[src/rtl/sap_program_loader.sv]
// ---------------------------------------------------------------------------
// sap_program_loader
//
// Write side of the SAP 16x8 program RAM. A framed byte stream
//   header H, N = H[3:0]+1 data bytes, checksum C
// is received over a valid/ready handshake. The data bytes are written to RAM
// from address 0 upward. A good checksum fills the remaining words with FILL
// and then releases the processor. A bad checksum parks in an error state with
// the processor still held in reset.
//
// Handshake: a byte on DATA_IN is transferred on a rising CLK edge when
// VALID && READY are both high. READY is decoded only from the state register
// and never looks at VALID. A source seeing VALID && !READY must hold its byte.
//
// Ports
//   CLK       in   clock, rising edge
//   CLR       in   asynchronous active-high reset
//   START     in   one-cycle load request (honoured in IDLE, DONE, ERR)
//   DATA_IN   in   stream byte
//   VALID     in   DATA_IN valid
//   READY     out  loader accepts DATA_IN this cycle (HDR, DATA, CHK)
//   WE        out  registered RAM write strobe
//   WR_ADDR   out  registered RAM write address
//   WR_DATA   out  registered RAM write data
//   CPU_CLR   out  high while the processor must stay in reset
//   DONE      out  load finished with a good checksum
//   ERR       out  checksum mismatch
//   dbg_state out  current FSM state, for observation only
// ---------------------------------------------------------------------------
module sap_program_loader #(
  parameter int                WIDTH1 = 4,
  parameter int                WIDTH2 = 8,
  parameter int                DEPTH  = 16,
  parameter logic [WIDTH2-1:0] FILL   = 8'hF0
) (
  input  logic              CLK,
  input  logic              CLR,
  input  logic              START,
  input  logic [WIDTH2-1:0] DATA_IN,
  input  logic              VALID,
  output logic              READY,
  output logic              WE,
  output logic [WIDTH1-1:0] WR_ADDR,
  output logic [WIDTH2-1:0] WR_DATA,
  output logic              CPU_CLR,
  output logic              DONE,
  output logic              ERR,
  output logic [2:0]        dbg_state
);

  typedef enum logic [2:0] {
    S_IDLE = 3'd0,
    S_HDR  = 3'd1,
    S_DATA = 3'd2,
    S_CHK  = 3'd3,
    S_FILL = 3'd4,
    S_DONE = 3'd5,
    S_ERR  = 3'd6
  } state_t;

  localparam logic [WIDTH1-1:0] LAST = WIDTH1'(DEPTH - 1);
  localparam logic [WIDTH1-1:0] ONE  = WIDTH1'(1);

  state_t            state, state_n;
  logic [WIDTH1-1:0] cnt, cnt_n;          // data bytes still to come, minus one
  logic [WIDTH1-1:0] addr, addr_n;        // next RAM address to write
  logic [WIDTH2-1:0] sum, sum_n;          // running mod-256 data sum
  logic              full, full_n;        // frame carries DEPTH data bytes
  logic              fill_end, fill_end_n;// address DEPTH-1 has been written
  logic              we_q, we_n;
  logic [WIDTH1-1:0] wr_addr_q, wr_addr_n;
  logic [WIDTH2-1:0] wr_data_q, wr_data_n;

  logic              accept;
  logic [WIDTH2-1:0] chk_sum;

  // READY is a pure decode of the registered state.
  assign READY     = (state == S_HDR) || (state == S_DATA) || (state == S_CHK);
  assign accept    = VALID && READY;
  assign chk_sum   = sum + DATA_IN;

  assign WE        = we_q;
  assign WR_ADDR   = wr_addr_q;
  assign WR_DATA   = wr_data_q;
  assign DONE      = (state == S_DONE);
  assign ERR       = (state == S_ERR);
  assign CPU_CLR   = (state != S_DONE);
  assign dbg_state = state;

  always_ff @(posedge CLK or posedge CLR) begin
    if (CLR) begin
      state     <= S_IDLE;
      cnt       <= '0;
      addr      <= '0;
      sum       <= '0;
      full      <= 1'b0;
      fill_end  <= 1'b0;
      we_q      <= 1'b0;
      wr_addr_q <= '0;
      wr_data_q <= '0;
    end else begin
      state     <= state_n;
      cnt       <= cnt_n;
      addr      <= addr_n;
      sum       <= sum_n;
      full      <= full_n;
      fill_end  <= fill_end_n;
      we_q      <= we_n;
      wr_addr_q <= wr_addr_n;
      wr_data_q <= wr_data_n;
    end
  end

  always_comb begin
    state_n    = state;
    cnt_n      = cnt;
    addr_n     = addr;
    sum_n      = sum;
    full_n     = full;
    fill_end_n = fill_end;
    we_n       = 1'b0;
    wr_addr_n  = wr_addr_q;
    wr_data_n  = wr_data_q;

    case (state)
      S_IDLE: begin
        if (START) state_n = S_HDR;
      end

      S_HDR: begin
        if (accept) begin
          cnt_n   = DATA_IN[WIDTH1-1:0];
          full_n  = (DATA_IN[WIDTH1-1:0] == LAST);
          addr_n  = '0;
          sum_n   = '0;
          state_n = S_DATA;
        end
      end

      S_DATA: begin
        if (accept) begin
          we_n      = 1'b1;
          wr_addr_n = addr;
          wr_data_n = DATA_IN;
          sum_n     = chk_sum;
          addr_n    = addr + ONE;
          if (cnt == '0) state_n = S_CHK;
          else           cnt_n   = cnt - ONE;
        end
      end

      S_CHK: begin
        if (accept) begin
          if (chk_sum == '0) begin
            if (full) begin
              state_n = S_DONE;
            end else begin
              // The first fill word is issued on the checksum edge so the
              // fill burst starts the cycle right after C is accepted.
              we_n       = 1'b1;
              wr_addr_n  = addr;
              wr_data_n  = FILL;
              addr_n     = addr + ONE;
              fill_end_n = (addr == LAST);
              state_n    = S_FILL;
            end
          end else begin
            state_n = S_ERR;
          end
        end
      end

      S_FILL: begin
        // One idle edge after the last fill word, so DONE appears the cycle
        // after the final write is visible.
        if (fill_end) begin
          state_n = S_DONE;
        end else begin
          we_n       = 1'b1;
          wr_addr_n  = addr;
          wr_data_n  = FILL;
          addr_n     = addr + ONE;
          fill_end_n = (addr == LAST);
        end
      end

      S_DONE, S_ERR: begin
        if (START) state_n = S_HDR;
      end

      default: state_n = S_IDLE;
    endcase
  end

endmodule

[config.mk]
export PLATFORM = asap7
export DESIGN_NAME = sap_program_loader
export DESIGN_NICKNAME = d
export VERILOG_FILES = /design/src/rtl/sap_program_loader.sv
export SDC_FILE = /design/constraint.sdc
export NUM_CORES = 1
export LEC_CHECK = 0
export ABC_CLOCK_PERIOD_IN_PS = 950
export BUFFER_PORTS_ARGS = -buffer_cell BUFx2_ASAP7_75t_R
export CORE_ASPECT_RATIO = 1.2
export CORE_MARGIN = 3
export CORE_UTILIZATION = 48
export CORNER = WC
export CTS_CLUSTER_SIZE = 20
export DETAILED_ROUTE_END_ITERATION = 7
export HOLD_SLACK_MARGIN = 10.0
export PLACE_DENSITY = 0.77
export SETUP_SLACK_MARGIN = 5.0
export SLEW_MARGIN = 20
export SYNTH_ARGS = -nofsm -noshare
export SYNTH_HDL_FRONTEND = slang
export SYNTH_SLANG_ARGS = --single-unit
export TNS_END_PERCENT = 30
[constraint.sdc]
# times in ps, capacitances in fF
create_clock -name CLK -period 950 [get_ports CLK]
set_input_delay 95 -clock CLK [delete_from_list [all_inputs] [get_ports CLK]]
set_output_delay 95 -clock CLK [all_outputs]
set_load 1 [all_outputs]
---- Word level (Yosys, flattened, before mapping) ----
Cells that the tools add are included.
storage, ports and cells
  register bits after elaboration ......... 34
  bits in latches ......................... 0
  bits in writable memories ............... 0
  memory bits (read-only) ................. 0
  bits of input ports ..................... 12
  memories kept ........................... 0
operators by class
  add/subtract/negate cells ............... 3
  $mul .................................... 0
  divide/modulo/power cells ............... 0
  $lt $le $gt $ge ......................... 0
  equality and inequality tests ........... 19
  shift-type cells ........................ 0
  multiplexer cells ....................... 46
  bitwise logic cells ..................... 0
  reduce and logical (&&, ||, !) cells .... 18
operators with widths
  operator             number
  $mux 4               14
  $mux 8               7
  $pmux 8 s3           1
  $mux 3               7
  $pmux 4 s4           1
  $pmux 8 s2           1
  $pmux 3 s5           1
  $ne 2x2->1 const B   7
  $pmux 4 s3           1
  $reduce_and 6->1     2
  $mux 1               10
  $eq 3x3->1 const B   3
  $add 8x8->8          1
  $eq 4x4->1 const B   2
  $logic_not 8->1      1
  $pmux 4 s2           1
  $reduce_and 4->1     2
  $reduce_and 7->1     1
  $eq 3x2->1 const B   2
  $ne 2x1->1 const B   3
  $add 4x1->4 const B  1
  $logic_not 4->1      1
  $reduce_bool 2->1    2
  $reduce_bool 4->1    1
  other kinds (12)     13

---- Depth between registers and ports, before layout ----
Gate-level depths: netlist (run 1).
  depth in word-level cells ............... 6
  depth in mapped cells ................... 12

---- Least setup slack after synthesis (run 1) ----
No wires, ideal clock.
  path kind ............................... reg-to-reg
  start ................................... register sum[0]
  end ..................................... register wr_addr_q[0] (netlist: WR_ADDR[0])
  setup time .............................. 38.4 ps
  arrival ................................. 593.1 ps
  required time ........................... 911.6 ps
  setup slack ............................. 318.6 ps
  cell stages (with the launch flop) ...... 12
  path buffers ............................ 1
  clock period less this slack ............ 631.4 ps
  cell sequence ........................... DFFASRHQNx1 INVx1 NAND2x1 FAx1 XNOR2x1 AO32x1 AO31x2 OR3x1 OR5x1 BUFx6f OA211x2 AOI21x1
between the ends
  word-level cells in the longest chain between the ends .. 4
ends and longest elaborated chain
  what                               RTL line  RTL
  from (decl)                        67        logic [WIDTH2-1:0] sum, sum_n;
  from (signal assigned)             105       sum <= sum_n;
  $add 8x8->8                        80        assign chk_sum = sum + DATA_IN;
  $logic_not 8->1                    154       if (chk_sum == '0) begin
  $ne 2x1->1 (no source line)        n/a
  $reduce_and 6->1 (no source line)  n/a
  to (signal assigned)               109       wr_addr_q <= wr_addr_n;
  to (decl)                          71        logic [WIDTH1-1:0] wr_addr_q, wr_addr_n;
No other way between the ends.
A chain may end at the register's enable or synchronous reset.

---- Worst setup path in the final report (run 1) ----
  start ................................... register sum[0]
  end ..................................... register addr[2]
between the ends
  word-level cells in the longest chain between the ends .. 4
ends and longest elaborated chain
  what                               RTL line  RTL
  $add 8x8->8                        80
  $logic_not 8->1                    154
  $ne 2x1->1 (no source line)        n/a
  $reduce_and 7->1 (no source line)  n/a
  to (signal assigned)               104       addr <= addr_n;
  to (decl)                          66        logic [WIDTH1-1:0] addr, addr_n;
No other way between the ends.

==> results of run 1 <==
## cell usage in the layout, fill, tap and decap left out, drive strengths merged, types with 4 or more instances in the layout
cell	count
NAND2	24
AND4	5
AO211	4
XNOR2	7
AOI21	15
AND2	13
AND3	18
TIEHI	34
AOI22	4
OR4	5
OR2	5
AO22	5
OA211	16
OA21	15
NOR2	13
DFFASRHQN	34
XOR2	5
AO21	20
OAI22	4
INV	41
OR3	12
OAI21	8
BUF	41
## cell type report
cell class | count | area share (%)
timing repair buffer | 34 | 5.86
multi-input combinational | 223 | 53.2
sequential | 34 | 27.6
tap | 72 | 4.49
clock inverter | 1 | 0.187
clock buffer | 7 | 1.59
tie | 34 | 3.18
inverter | 40 | 3.96
## sequential cells by signal, indices dropped and copies added (netlist names)
name / flops
WE: 1
dbg_state: 3
cnt: 4
sum: 8
WR_DATA: 8
addr: 4
WR_ADDR: 4
fill_end: 1
full: 1
## critical path: cells and delay by family, from the launching register on
kind                     cells  cell delay (ps)
AND/OR/NAND/NOR              3              147
adder cells (fa/ha/maj)      1               62
flip-flops                   1              112
XOR/XNOR                     1               53
buffers and inverters        1               35
AO/OA/AOI/OAI                4              295
## synth_stat cells
cell          n
FAx1          1
TIEHIx1       1
OA222x2       1
AND5x1        3
NOR3x1        1
AO211x2       4
XNOR2x2       6
XOR2x2        5
INVx2         1
INVx3         1
NOR2x1       13
AO222x2       1
AOI21x1      15
INVx4         1
NAND3x1       1
BUFx12f       1
OA211x2      16
MAJx2         3
AND3x1       18
AOI221x1      2
BUFx2        12
AO31x2        2
OR2x2         5
OA22x2        1
OR3x1        12
OR5x1         2
AND2x2       13
OAI22x1       4
NAND2x1      24
INVx1        37
AO21x1       20
AO22x1        5
AOI211x1      2
AO32x1        2
OAI21x1       8
OR4x1         5
BUFx6f        3
DFFASRHQNx1  34
OA21x2       15
XNOR2x1       1
AND4x1        5
AO221x1       3
AOI22x1       4
## what timing repair did
| item | 4_1_cts | 5_1_grt |
|---|---|---|
| endpoints found under the setup margin | 0 | 0 |
| hold buffers | 0 | 1 |
| hold endpoints to repair | 0 | 2 |
## cell families after synthesis
logic type      after synthesis
buf+inv                      56
compound gates              105
simple gates                102
other cells                   1
fa+ha+maj                     4
flops                        34
xor+xnor                     12
## layer usage
metal / routed length [um] / vias up / track usage [%]
M7: 0 / - / 0
M6: 0 / 0 / 0
M5: 33 / 0 / 1.49
M4: 69 / 21 / 1.26
M2: 326 / 1746 / 9.70
M1: - / 1195 / -
M3: 435 / 157 / 9.05
## how the worst max path moves through the flow
stage | start | end | slack (ps)
global route | sum[0]$_DFFE_PP0P_ | addr[2]$_DFFE_PP0P_ | 187
detailed placement | sum[0]$_DFFE_PP0P_ | addr[2]$_DFFE_PP0P_ | 228
finish | sum[0]$_DFFE_PP0P_ | addr[2]$_DFFE_PP0P_ | 215
global placement | sum[0]$_DFFE_PP0P_ | addr[3]$_DFFE_PP0P_ | 247
CTS | sum[0]$_DFFE_PP0P_ | addr[2]$_DFFE_PP0P_ | 218
floorplan | sum[0]$_DFFE_PP0P_ | WR_ADDR[0]$_DFFE_PP0P_ | 319
## power breakdown
part	internal (mW)	switching (mW)	total (mW)
sequential	0.0544	0.0185	0.0729
combinational	0.0798	0.0826	0.163
clock	0.0109	0.0117	0.0225
total	0.145	0.113	0.258
## through the flow
step / total power [mW] / cell area [sq um]
floorplan: 0.216 / 42.7
global placement: 0.235 / 45.5
detailed placement: 0.236 / 45.5
CTS: 0.259 / 46.3
global route: 0.270 / 46.8
finish: 0.258 / 46.8
==> reports/results.ini, run 1 <==
[critical_path]
cp-end-kind=register
cpMaxStageDelayCell=AO21x1
reg2reg_depth=10
worstPathRequired_ps=1003
worstReg2RegStart=sum[0]$_DFFE_PP0P_
slowest_delay_ps=134
regToRegSetupSlack_ps=215
startpoint_type=register
crit_arrival_ps=787
cp_max_fo=16
rr_endpoint=addr[2]$_DFFE_PP0P_
path_cells=INVx1, NAND2x1, FAx1, XNOR2x1, AO32x1, AO31x2, NOR3x1, AND5x1, AO21x1, AO22x1
critPathKind=register to register

[logic_synthesis]
synth_xor_area_share_pct=4.70
syn_avg_cell_area_sq_um=0.131
synth-simple-area-share_pct=22.7
seq_area_frac_synth_pct=31.3
yosysUniqueCellTypes=43
syn-cell-area_sq_um=41.2
synth_top_area_cell=DFFASRHQNx1
synth_area_leaders=DFFASRHQNx1, NAND2x1, OA211x2, AO21x1, AOI21x1
synth_comb_area_leader=compound AO/OA/AOI/OAI gates
syn_inst=314
synth_fa_ha_area_share_pct=1.45
ys_ff_latch=34
yosysWarnings=1
synth_top_area_share_pct=31.3
synth_compound_area_share_pct=31.5

[place]
place_congestion=0.530
post-place-ws_ps=228
dpl.cell_count=434
portBuffers=31
post-dp-hpwl_um=672

[sta]
max_freq_mhz=1360
fin_tns_setup_ps=0
hold_ws_ps=36.9
slew_headroom_pct=26.0
fin_ws_ps=215
setup_violations=0
min_period_ps=735
rsz0062_at_grt=false
slew_violations=0
fin_worst_skew_ps=8.47
worstMarginPinSlew_ps=237
hold_violations=0
period_share_pct=77.3

[clock_tree]
cts_resized=0
cts.clk_slew.worst_paths_ps=51
worstSkewPairLatency_ps=80
cts_setup_buffers=0
cts_buffers=5
cts_tree=built
cts_max_level=2
clock_sinks=34
clock-root-buffer=BUFx2
clock_path_buffers=2

[finish]
multi_input_area_sq_um=24.9
stdcell_count=445
syn_to_final_growth_pct=13.5
register_area_sq_um=12.9
fin_nets=385
layout-drive-gt1-share_pct=31.6
diodes=0
final_core_util_pct=57.1
fillers=462

[routing]
via_count=3119
routed_via_density=7.01
drt-pass1-iter-count=3
wirelength_um=864
drtIter0Drc=82
drcViolationCount=0
ant_nets=0
avgRoutedWirePerCell_um=1.94

[die]
fp.dieW_um=14.5
io_pins=32
initial_utilization_pct=50.3
core_sq_um=81.9
die_h_um=16.2
fp-row-count=36
floorplan.die_area_sq_um=234

[status]
outcome=finished, final reports clean

[flow_run]
drv_cap=0

[min_path]
min_path_type=primary input to asynchronous set/reset pin

[power]
vdd_drop_max_mv=1.35
p_leak_nw=418
p_per_area_nw_per_um2=5520

[grt]
grt_overflow=0
grt_usage_pct=4.45
grt_pass1_vias=2839
grt_max_degree=35
grt_pass1_wl_um=1400

(Power assumes the default switching activity.)
==> run 2, diff against run 1 <==
- ABC_CLOCK_PERIOD_IN_PS: 950 -> 620
- PLACE_DENSITY: 0.77 -> 0.79
- clock period: 950 -> 620 ps (I/O delays scaled with it)
==> run 2 against run 1 <==
Flip-flop and latch count stayed put. Final area grew 1.9%. First-iteration DRC count fell by 18%. Final cell count is 2.7% higher. Die area is the same. Total power increased by 54%. Highest routed layer unchanged. Core utilization up 1.1 points. Wire length rose by 2.1%. Clock-buffer cell count shrank 1. Clock power grew 19%. Worst setup slack lost 200 ps.
==> reports/results.ini, run 2 (synthesized netlist as in run 1, its figures left out) <==
[status]
outcome=finished, final reports clean

[place]
portBuffers=31  ; unchanged
placed_cell_area_sq_um=46.1  ; +1.3%
post-dp-hpwl_um=691  ; +2.8%
place_congestion=0.535  ; +0.98%
post-place-ws_ps=-12.0  ; -240 ps
dpl.cell_count=442  ; +1.8%

[critical_path]
cp-end-kind=register
crit_buf_inv=2  ; +1
slowest_delay_ps=101  ; -33 ps
cpMaxStageDelayCell=DFFASRHQNx1
path_cells=INVx2, NAND2x2, FAx1, BUFx3, XNOR2x1, AO32x1, AO31x2, OR3x1, OR5x2, OA211x2, AOI21x1
critPathKind=register to register
worstPathRequired_ps=665  ; -337 ps
crit_cells=11  ; +1
reg2reg_depth=11  ; +1
crit_arrival_ps=646  ; -142 ps
endpoint=WR_ADDR[0]$_DFFE_PP0P_
worstReg2RegStart=sum[0]$_DFFE_PP0P_
rr_endpoint=WR_ADDR[0]$_DFFE_PP0P_
crit_start=sum[0]$_DFFE_PP0P_
critical-path-top-delay-family=compound AO/OA/AOI/OAI gates
cp_max_fo=8  ; -8
regToRegSetupSlack_ps=20  ; -195 ps
startpoint_type=register

[grt]
grt_usage_pct=4.51  ; +0.061 points
grt_max_degree=35  ; unchanged
grt_pass1_vias=2934  ; +3.3%
grt_pass1_wl_um=1430  ; +2.2%
grt_overflow=0  ; unchanged

[clock_tree]
cts.clk_slew.worst_paths_ps=48  ; -3 ps
worstSkewPairLatency_ps=75  ; -4 ps
cts_tree=built
clock_sinks=34  ; unchanged
cts_max_level=2  ; unchanged
clock_path_buffers=2  ; unchanged
clock-root-buffer=BUFx2
cts_buffers=5  ; unchanged

[sta]
max_freq_mhz=1670  ; +22%
fin_worst_skew_ps=6.49  ; -1.98 ps
rsz0062_at_grt=false
fin_ws_ps=19.9  ; -195 ps
slew_headroom_pct=48.5  ; +23 points
slew_violations=0  ; unchanged
min_period_ps=600  ; -135 ps
worstMarginPinSlew_ps=165  ; -72.0 ps
setup_violations=0  ; unchanged
period_share_pct=96.8  ; +19 points
hold_violations=0  ; unchanged
hold_ws_ps=18.6  ; -18.3 ps
fin_tns_setup_ps=0  ; unchanged

[die]
floorplan.die_area_sq_um=234  ; unchanged
core_sq_um=81.9  ; unchanged
fp.dieW_um=14.5  ; unchanged
initial_utilization_pct=50.3  ; unchanged
die_h_um=16.2  ; unchanged
fp-row-count=36  ; unchanged
io_pins=32  ; unchanged

[flow_run]
drv_cap=0  ; unchanged

[power]
p_clk_share_pct=6.7  ; -2.0 points
switchingPower_mw=0.176  ; +56%
report.power.total_mw=0.398  ; +54%
p_int_mw=0.222  ; +53%
switching_share_pct=44.1  ; +0.42 points
seq_power_share_pct=27.5  ; -0.7 points
combPwrFrac_pct=65.8  ; +2.8 points
p_per_area_nw_per_um2=8360  ; +51%
p_leak_nw=434  ; +3.8%
vdd_drop_max_mv=2.11  ; +56%

[routing]
drtIter0Drc=67  ; -18%
drcViolationCount=0  ; unchanged
ant_nets=0  ; unchanged
wirelength_um=882  ; +2.1%
drt-pass1-iter-count=4  ; +1
routed_via_density=6.99  ; -0.28%
avgRoutedWirePerCell_um=1.93  ; -0.60%
via_count=3194  ; +2.4%

[finish]
layout-drive-gt1-share_pct=34.3  ; +2.7 points
final_core_util_pct=58.2  ; +1.1 points
final_common_cell=BUFx2
syn_to_final_growth_pct=15.7
layout_common_cells=BUFx2, INVx1, DFFASRHQNx1, TIEHIx1, NAND2x1
fin_nets=399  ; +3.6%
diodes=0  ; unchanged
stdcell_area_sq_um=47.7  ; +1.9%
stdcell_count=457  ; +2.7%

[min_path]
min_path_type=primary input to register

==> run 2: cell types whose count changed in the layout (fill, tap and decap cells not counted), sizes merged <==
cell	before	now
BUF	41	53
INV	41	40
OR5	2	3
==> run 2: cell type report <==
class / instances / area (sq um)
Tap cell: 72 / 2.10
Fill cell: 440 / 34.2
Timing Repair Buffer: 47 / 3.73
Inverter: 40 / 1.87
Sequential cell: 34 / 12.9
Tie cell: 34 / 1.49
Clock buffer: 6 / 0.539
Multi-Input combinational cell: 224 / 25.1
==> run 2: worst min-delay path by stage <==
stage	end	slack, ps	cells past startpoint	from
final	WR_DATA[7]$_DFFE_PP0P_	19	3	DATA_IN[7]
after global routing	WR_DATA[7]$_DFFE_PP0P_	16	3	DATA_IN[7]
after CTS	WR_DATA[7]$_DFFE_PP0P_	17	3	DATA_IN[7]
after detailed placement	WR_DATA[0]$_DFFE_PP0P_	88	1	WR_DATA[0]$_DFFE_PP0P_
after global placement	WR_DATA[0]$_DFFE_PP0P_	86	1	WR_DATA[0]$_DFFE_PP0P_
after floorplan	WR_DATA[5]$_DFFE_PP0P_	71	2	DATA_IN[5]
==> run 2: routing by layer <==
| metal | up-vias | wire [um] | global-route usage (%) |
|---|---|---|---|
| M1 | 1225 | - | - |
| M2 | 1764 | 314 | 9.25 |
| M3 | 181 | 465 | 9.86 |
| M4 | 24 | 71 | 1.26 |
| M5 | 0 | 31 | 1.28 |
| M6 | 0 | 0 | 0 |
| M7 | - | 0 | 0 |
==> run 2: repair_timing <==
item,in CTS,in global routing
gates cloned,1,0
setup endpoints to repair,12,14
setup buffers,1,3
pin swaps,2,2
resized for setup,1,2
hold endpoints to repair,0,2
hold buffers,0,2
==> run 2: tightest hold or removal path, cell delays in order <==
cell and delay (ps):
BUFx2 30, NOR2x1 20, AOI21x1 14
==> run 2: power by group through the flow <==
stage                     Sequential [mW]  Combinational [mW]  Clock [mW]
after detailed placement            0.112               0.254           0
final                               0.110               0.262      0.0267
after CTS                           0.110               0.258      0.0272
after floorplan                     0.102               0.228           0
after global placement              0.111               0.251           0
after global routing                0.112               0.276      0.0285
==> run 3, diff against run 2 <==
- RECOVER_POWER: unset -> 100
==> run 3 against run 2 <==
Worst hold slack hardly changed. Die area unchanged. Clock-buffer cell count is the same. Sequential power is essentially flat. Core utilization decreased by 0.36 points. Combinational power hardly changed. Clock skew stayed put. Critical path type unchanged. Register-to-register slack about the same. Flip-flop and latch count unchanged. Clock power hardly changed. Final area shrank 0.61%.
==> reports/results.ini, run 3 (synthesized netlist as in run 1, its figures left out) <==
[critical_path]
crit_arrival_ps=646  ; about the same
cp_max_fo=8  ; unchanged
critPathKind=register to register
worstPathRequired_ps=665  ; about the same
startpoint_type=register
regToRegSetupSlack_ps=20  ; about the same
cp-end-kind=register

[clock_tree]
clock-root-buffer=BUFx2
cts_tree=built
cts.clk_slew.worst_paths_ps=48  ; about the same
clock_sinks=34  ; unchanged
cts_max_level=2  ; unchanged
cts_buffers=5  ; unchanged
clock_path_buffers=2  ; unchanged
worstSkewPairLatency_ps=75  ; about the same

[power]
p_leak_nw=427  ; -1.7%
vdd_drop_max_mv=2.11  ; about the same
combPwrFrac_pct=65.8  ; about the same
switching_share_pct=44.1  ; about the same
switchingPower_mw=0.175  ; -0.13%
p_clk_share_pct=6.7  ; about the same
p_int_mw=0.222  ; -0.22%
seq_power_share_pct=27.5  ; about the same
p_per_area_nw_per_um2=8390  ; +0.43%

[finish]
fin_nets=399  ; unchanged
final_common_cell=BUFx2
syn_to_final_growth_pct=15.0
multi_input_area_sq_um=25.1  ; unchanged
register_area_sq_um=12.9  ; unchanged
layout-drive-gt1-share_pct=33.8  ; -0.52 points
final_core_util_pct=57.9  ; -0.36 points
layout_common_cells=BUFx2, INVx1, DFFASRHQNx1, TIEHIx1, NAND2x1
diodes=0  ; unchanged
fillers=443  ; +0.68%

[die]
fp-row-count=36  ; unchanged
initial_utilization_pct=50.3  ; unchanged
floorplan.die_area_sq_um=234  ; unchanged
io_pins=32  ; unchanged
die_h_um=16.2  ; unchanged
fp.dieW_um=14.5  ; unchanged
core_sq_um=81.9  ; unchanged

[routing]
drtIter0Drc=67  ; unchanged
wl_m3_um=465  ; unchanged
wirelength_um=882  ; unchanged
wl_m2_um=314  ; unchanged
maxUsedRoutingLayer=M5
drt-pass1-iter-count=4  ; unchanged
wl_m4_um=71  ; unchanged
avgRoutedWirePerCell_um=1.93  ; unchanged
via_count=3193  ; -0.031%
drcViolationCount=0  ; unchanged
routed_via_density=6.99  ; about the same
ant_nets=0  ; unchanged

[sta]
rsz0062_at_grt=false
min_period_ps=600  ; unchanged
setup_violations=0  ; unchanged
max_freq_mhz=1670  ; unchanged
hold_violations=0  ; unchanged
slew_violations=0  ; unchanged
fin_worst_skew_ps=6.49  ; unchanged
worstMarginPinSlew_ps=165  ; -0.0349 ps
fin_tns_setup_ps=0  ; unchanged
hold_ws_ps=18.6  ; +0.0127 ps
slew_headroom_pct=48.5  ; about the same
period_share_pct=96.8  ; unchanged

[grt]
grt_overflow=0  ; unchanged
grt_pass1_wl_um=1430  ; unchanged
grt_max_degree=35  ; unchanged
grt_usage_pct=4.51  ; unchanged
grt_pass1_vias=2934  ; unchanged

[min_path]
min_path_type=primary input to register

[flow_run]
drv_cap=0  ; unchanged

[place]
post-dp-hpwl_um=691  ; unchanged
place_congestion=0.535  ; unchanged
portBuffers=31  ; unchanged

[status]
outcome=finished, final reports clean

==> run 3: per-layer routing <==
layer | vias up | track usage, %
M1 | 1225 | -
M7 | - | 0
M6 | 0 | 0
M4 | 24 | 1.26
M5 | 0 | 1.28
M3 | 181 | 9.86
M2 | 1763 | 9.25
==> run 3: area by class of cell <==
class                           instances  share of cell area (%)
Inverter                               40                    3.88
Tie cell                               34                    3.14
Clock buffer                            6                    1.14
Sequential cell                        34                    27.2
Tap cell                               72                    4.43
Timing Repair Buffer                   47                    7.32
Multi-Input combinational cell        224                    52.9
==> run 3: power groups by stage <==
| stage | clock network, mW | registers, mW | logic (mW) |
|---|---|---|---|
| finish | 0.0267 | 0.110 | 0.262 |
| global route | 0.0285 | 0.112 | 0.276 |
| CTS | 0.0272 | 0.110 | 0.258 |
| detailed placement | 0 | 0.112 | 0.254 |
| global placement | 0 | 0.111 | 0.251 |
| floorplan | 0 | 0.102 | 0.228 |
==> run 3: worst max-delay path, cell delays in order (launching register included) <==
cell and delay, ps:
DFFASRHQNx1 101, INVx2 25, NAND2x2 22, FAx1 27
BUFx3 42, XNOR2x1 34, AO32x1 54, AO31x2 36
OR3x1 50, OR5x2 97, OA211x2 62, AOI21x1 19
==> run 3: repair_timing <==
item                                   CTS  global route
hold buffers                             0             2
gates resized for setup                  1             2
setup buffers                            1             3
setup endpoints to repair               12            14
endpoints found under the hold margin    0             2
cloned                                   1             0
pin swaps                                2             2
==> run 3: worst paths after layout <==
check,end,cells after the start,startpoint
min in group asynchronous,sum[7]$_DFFE_PP0P_,4,CLR
max in group asynchronous,addr[3]$_DFFE_PP0P_,5,CLR
worst max register to register,WR_ADDR[0]$_DFFE_PP0P_,11,sum[0]$_DFFE_PP0P_
worst min register to register,cnt[3]$_DFFE_PP0P_,1,cnt[3]$_DFFE_PP0P_
worst min-delay path,WR_DATA[7]$_DFFE_PP0P_,3,DATA_IN[7]
worst max-delay path,WR_ADDR[0]$_DFFE_PP0P_,11,sum[0]$_DFFE_PP0P_
==> run 3: stage by stage <==
| step | worst slack, ps | std cells | area (sq um) | power, mW |
|---|---|---|---|---|
| after floorplan | 4.78 | 347 | 42.7 | 0.331 |
| final | 19.9 | 457 | 47.4 | 0.398 |
| after global routing | 3.58 | 457 | 47.4 | 0.416 |
| after global placement | -1.16 | 442 | 46.1 | 0.362 |
| after detailed placement | -12.0 | 442 | 46.1 | 0.366 |
| after CTS | 7.26 | 450 | 46.8 | 0.395 |
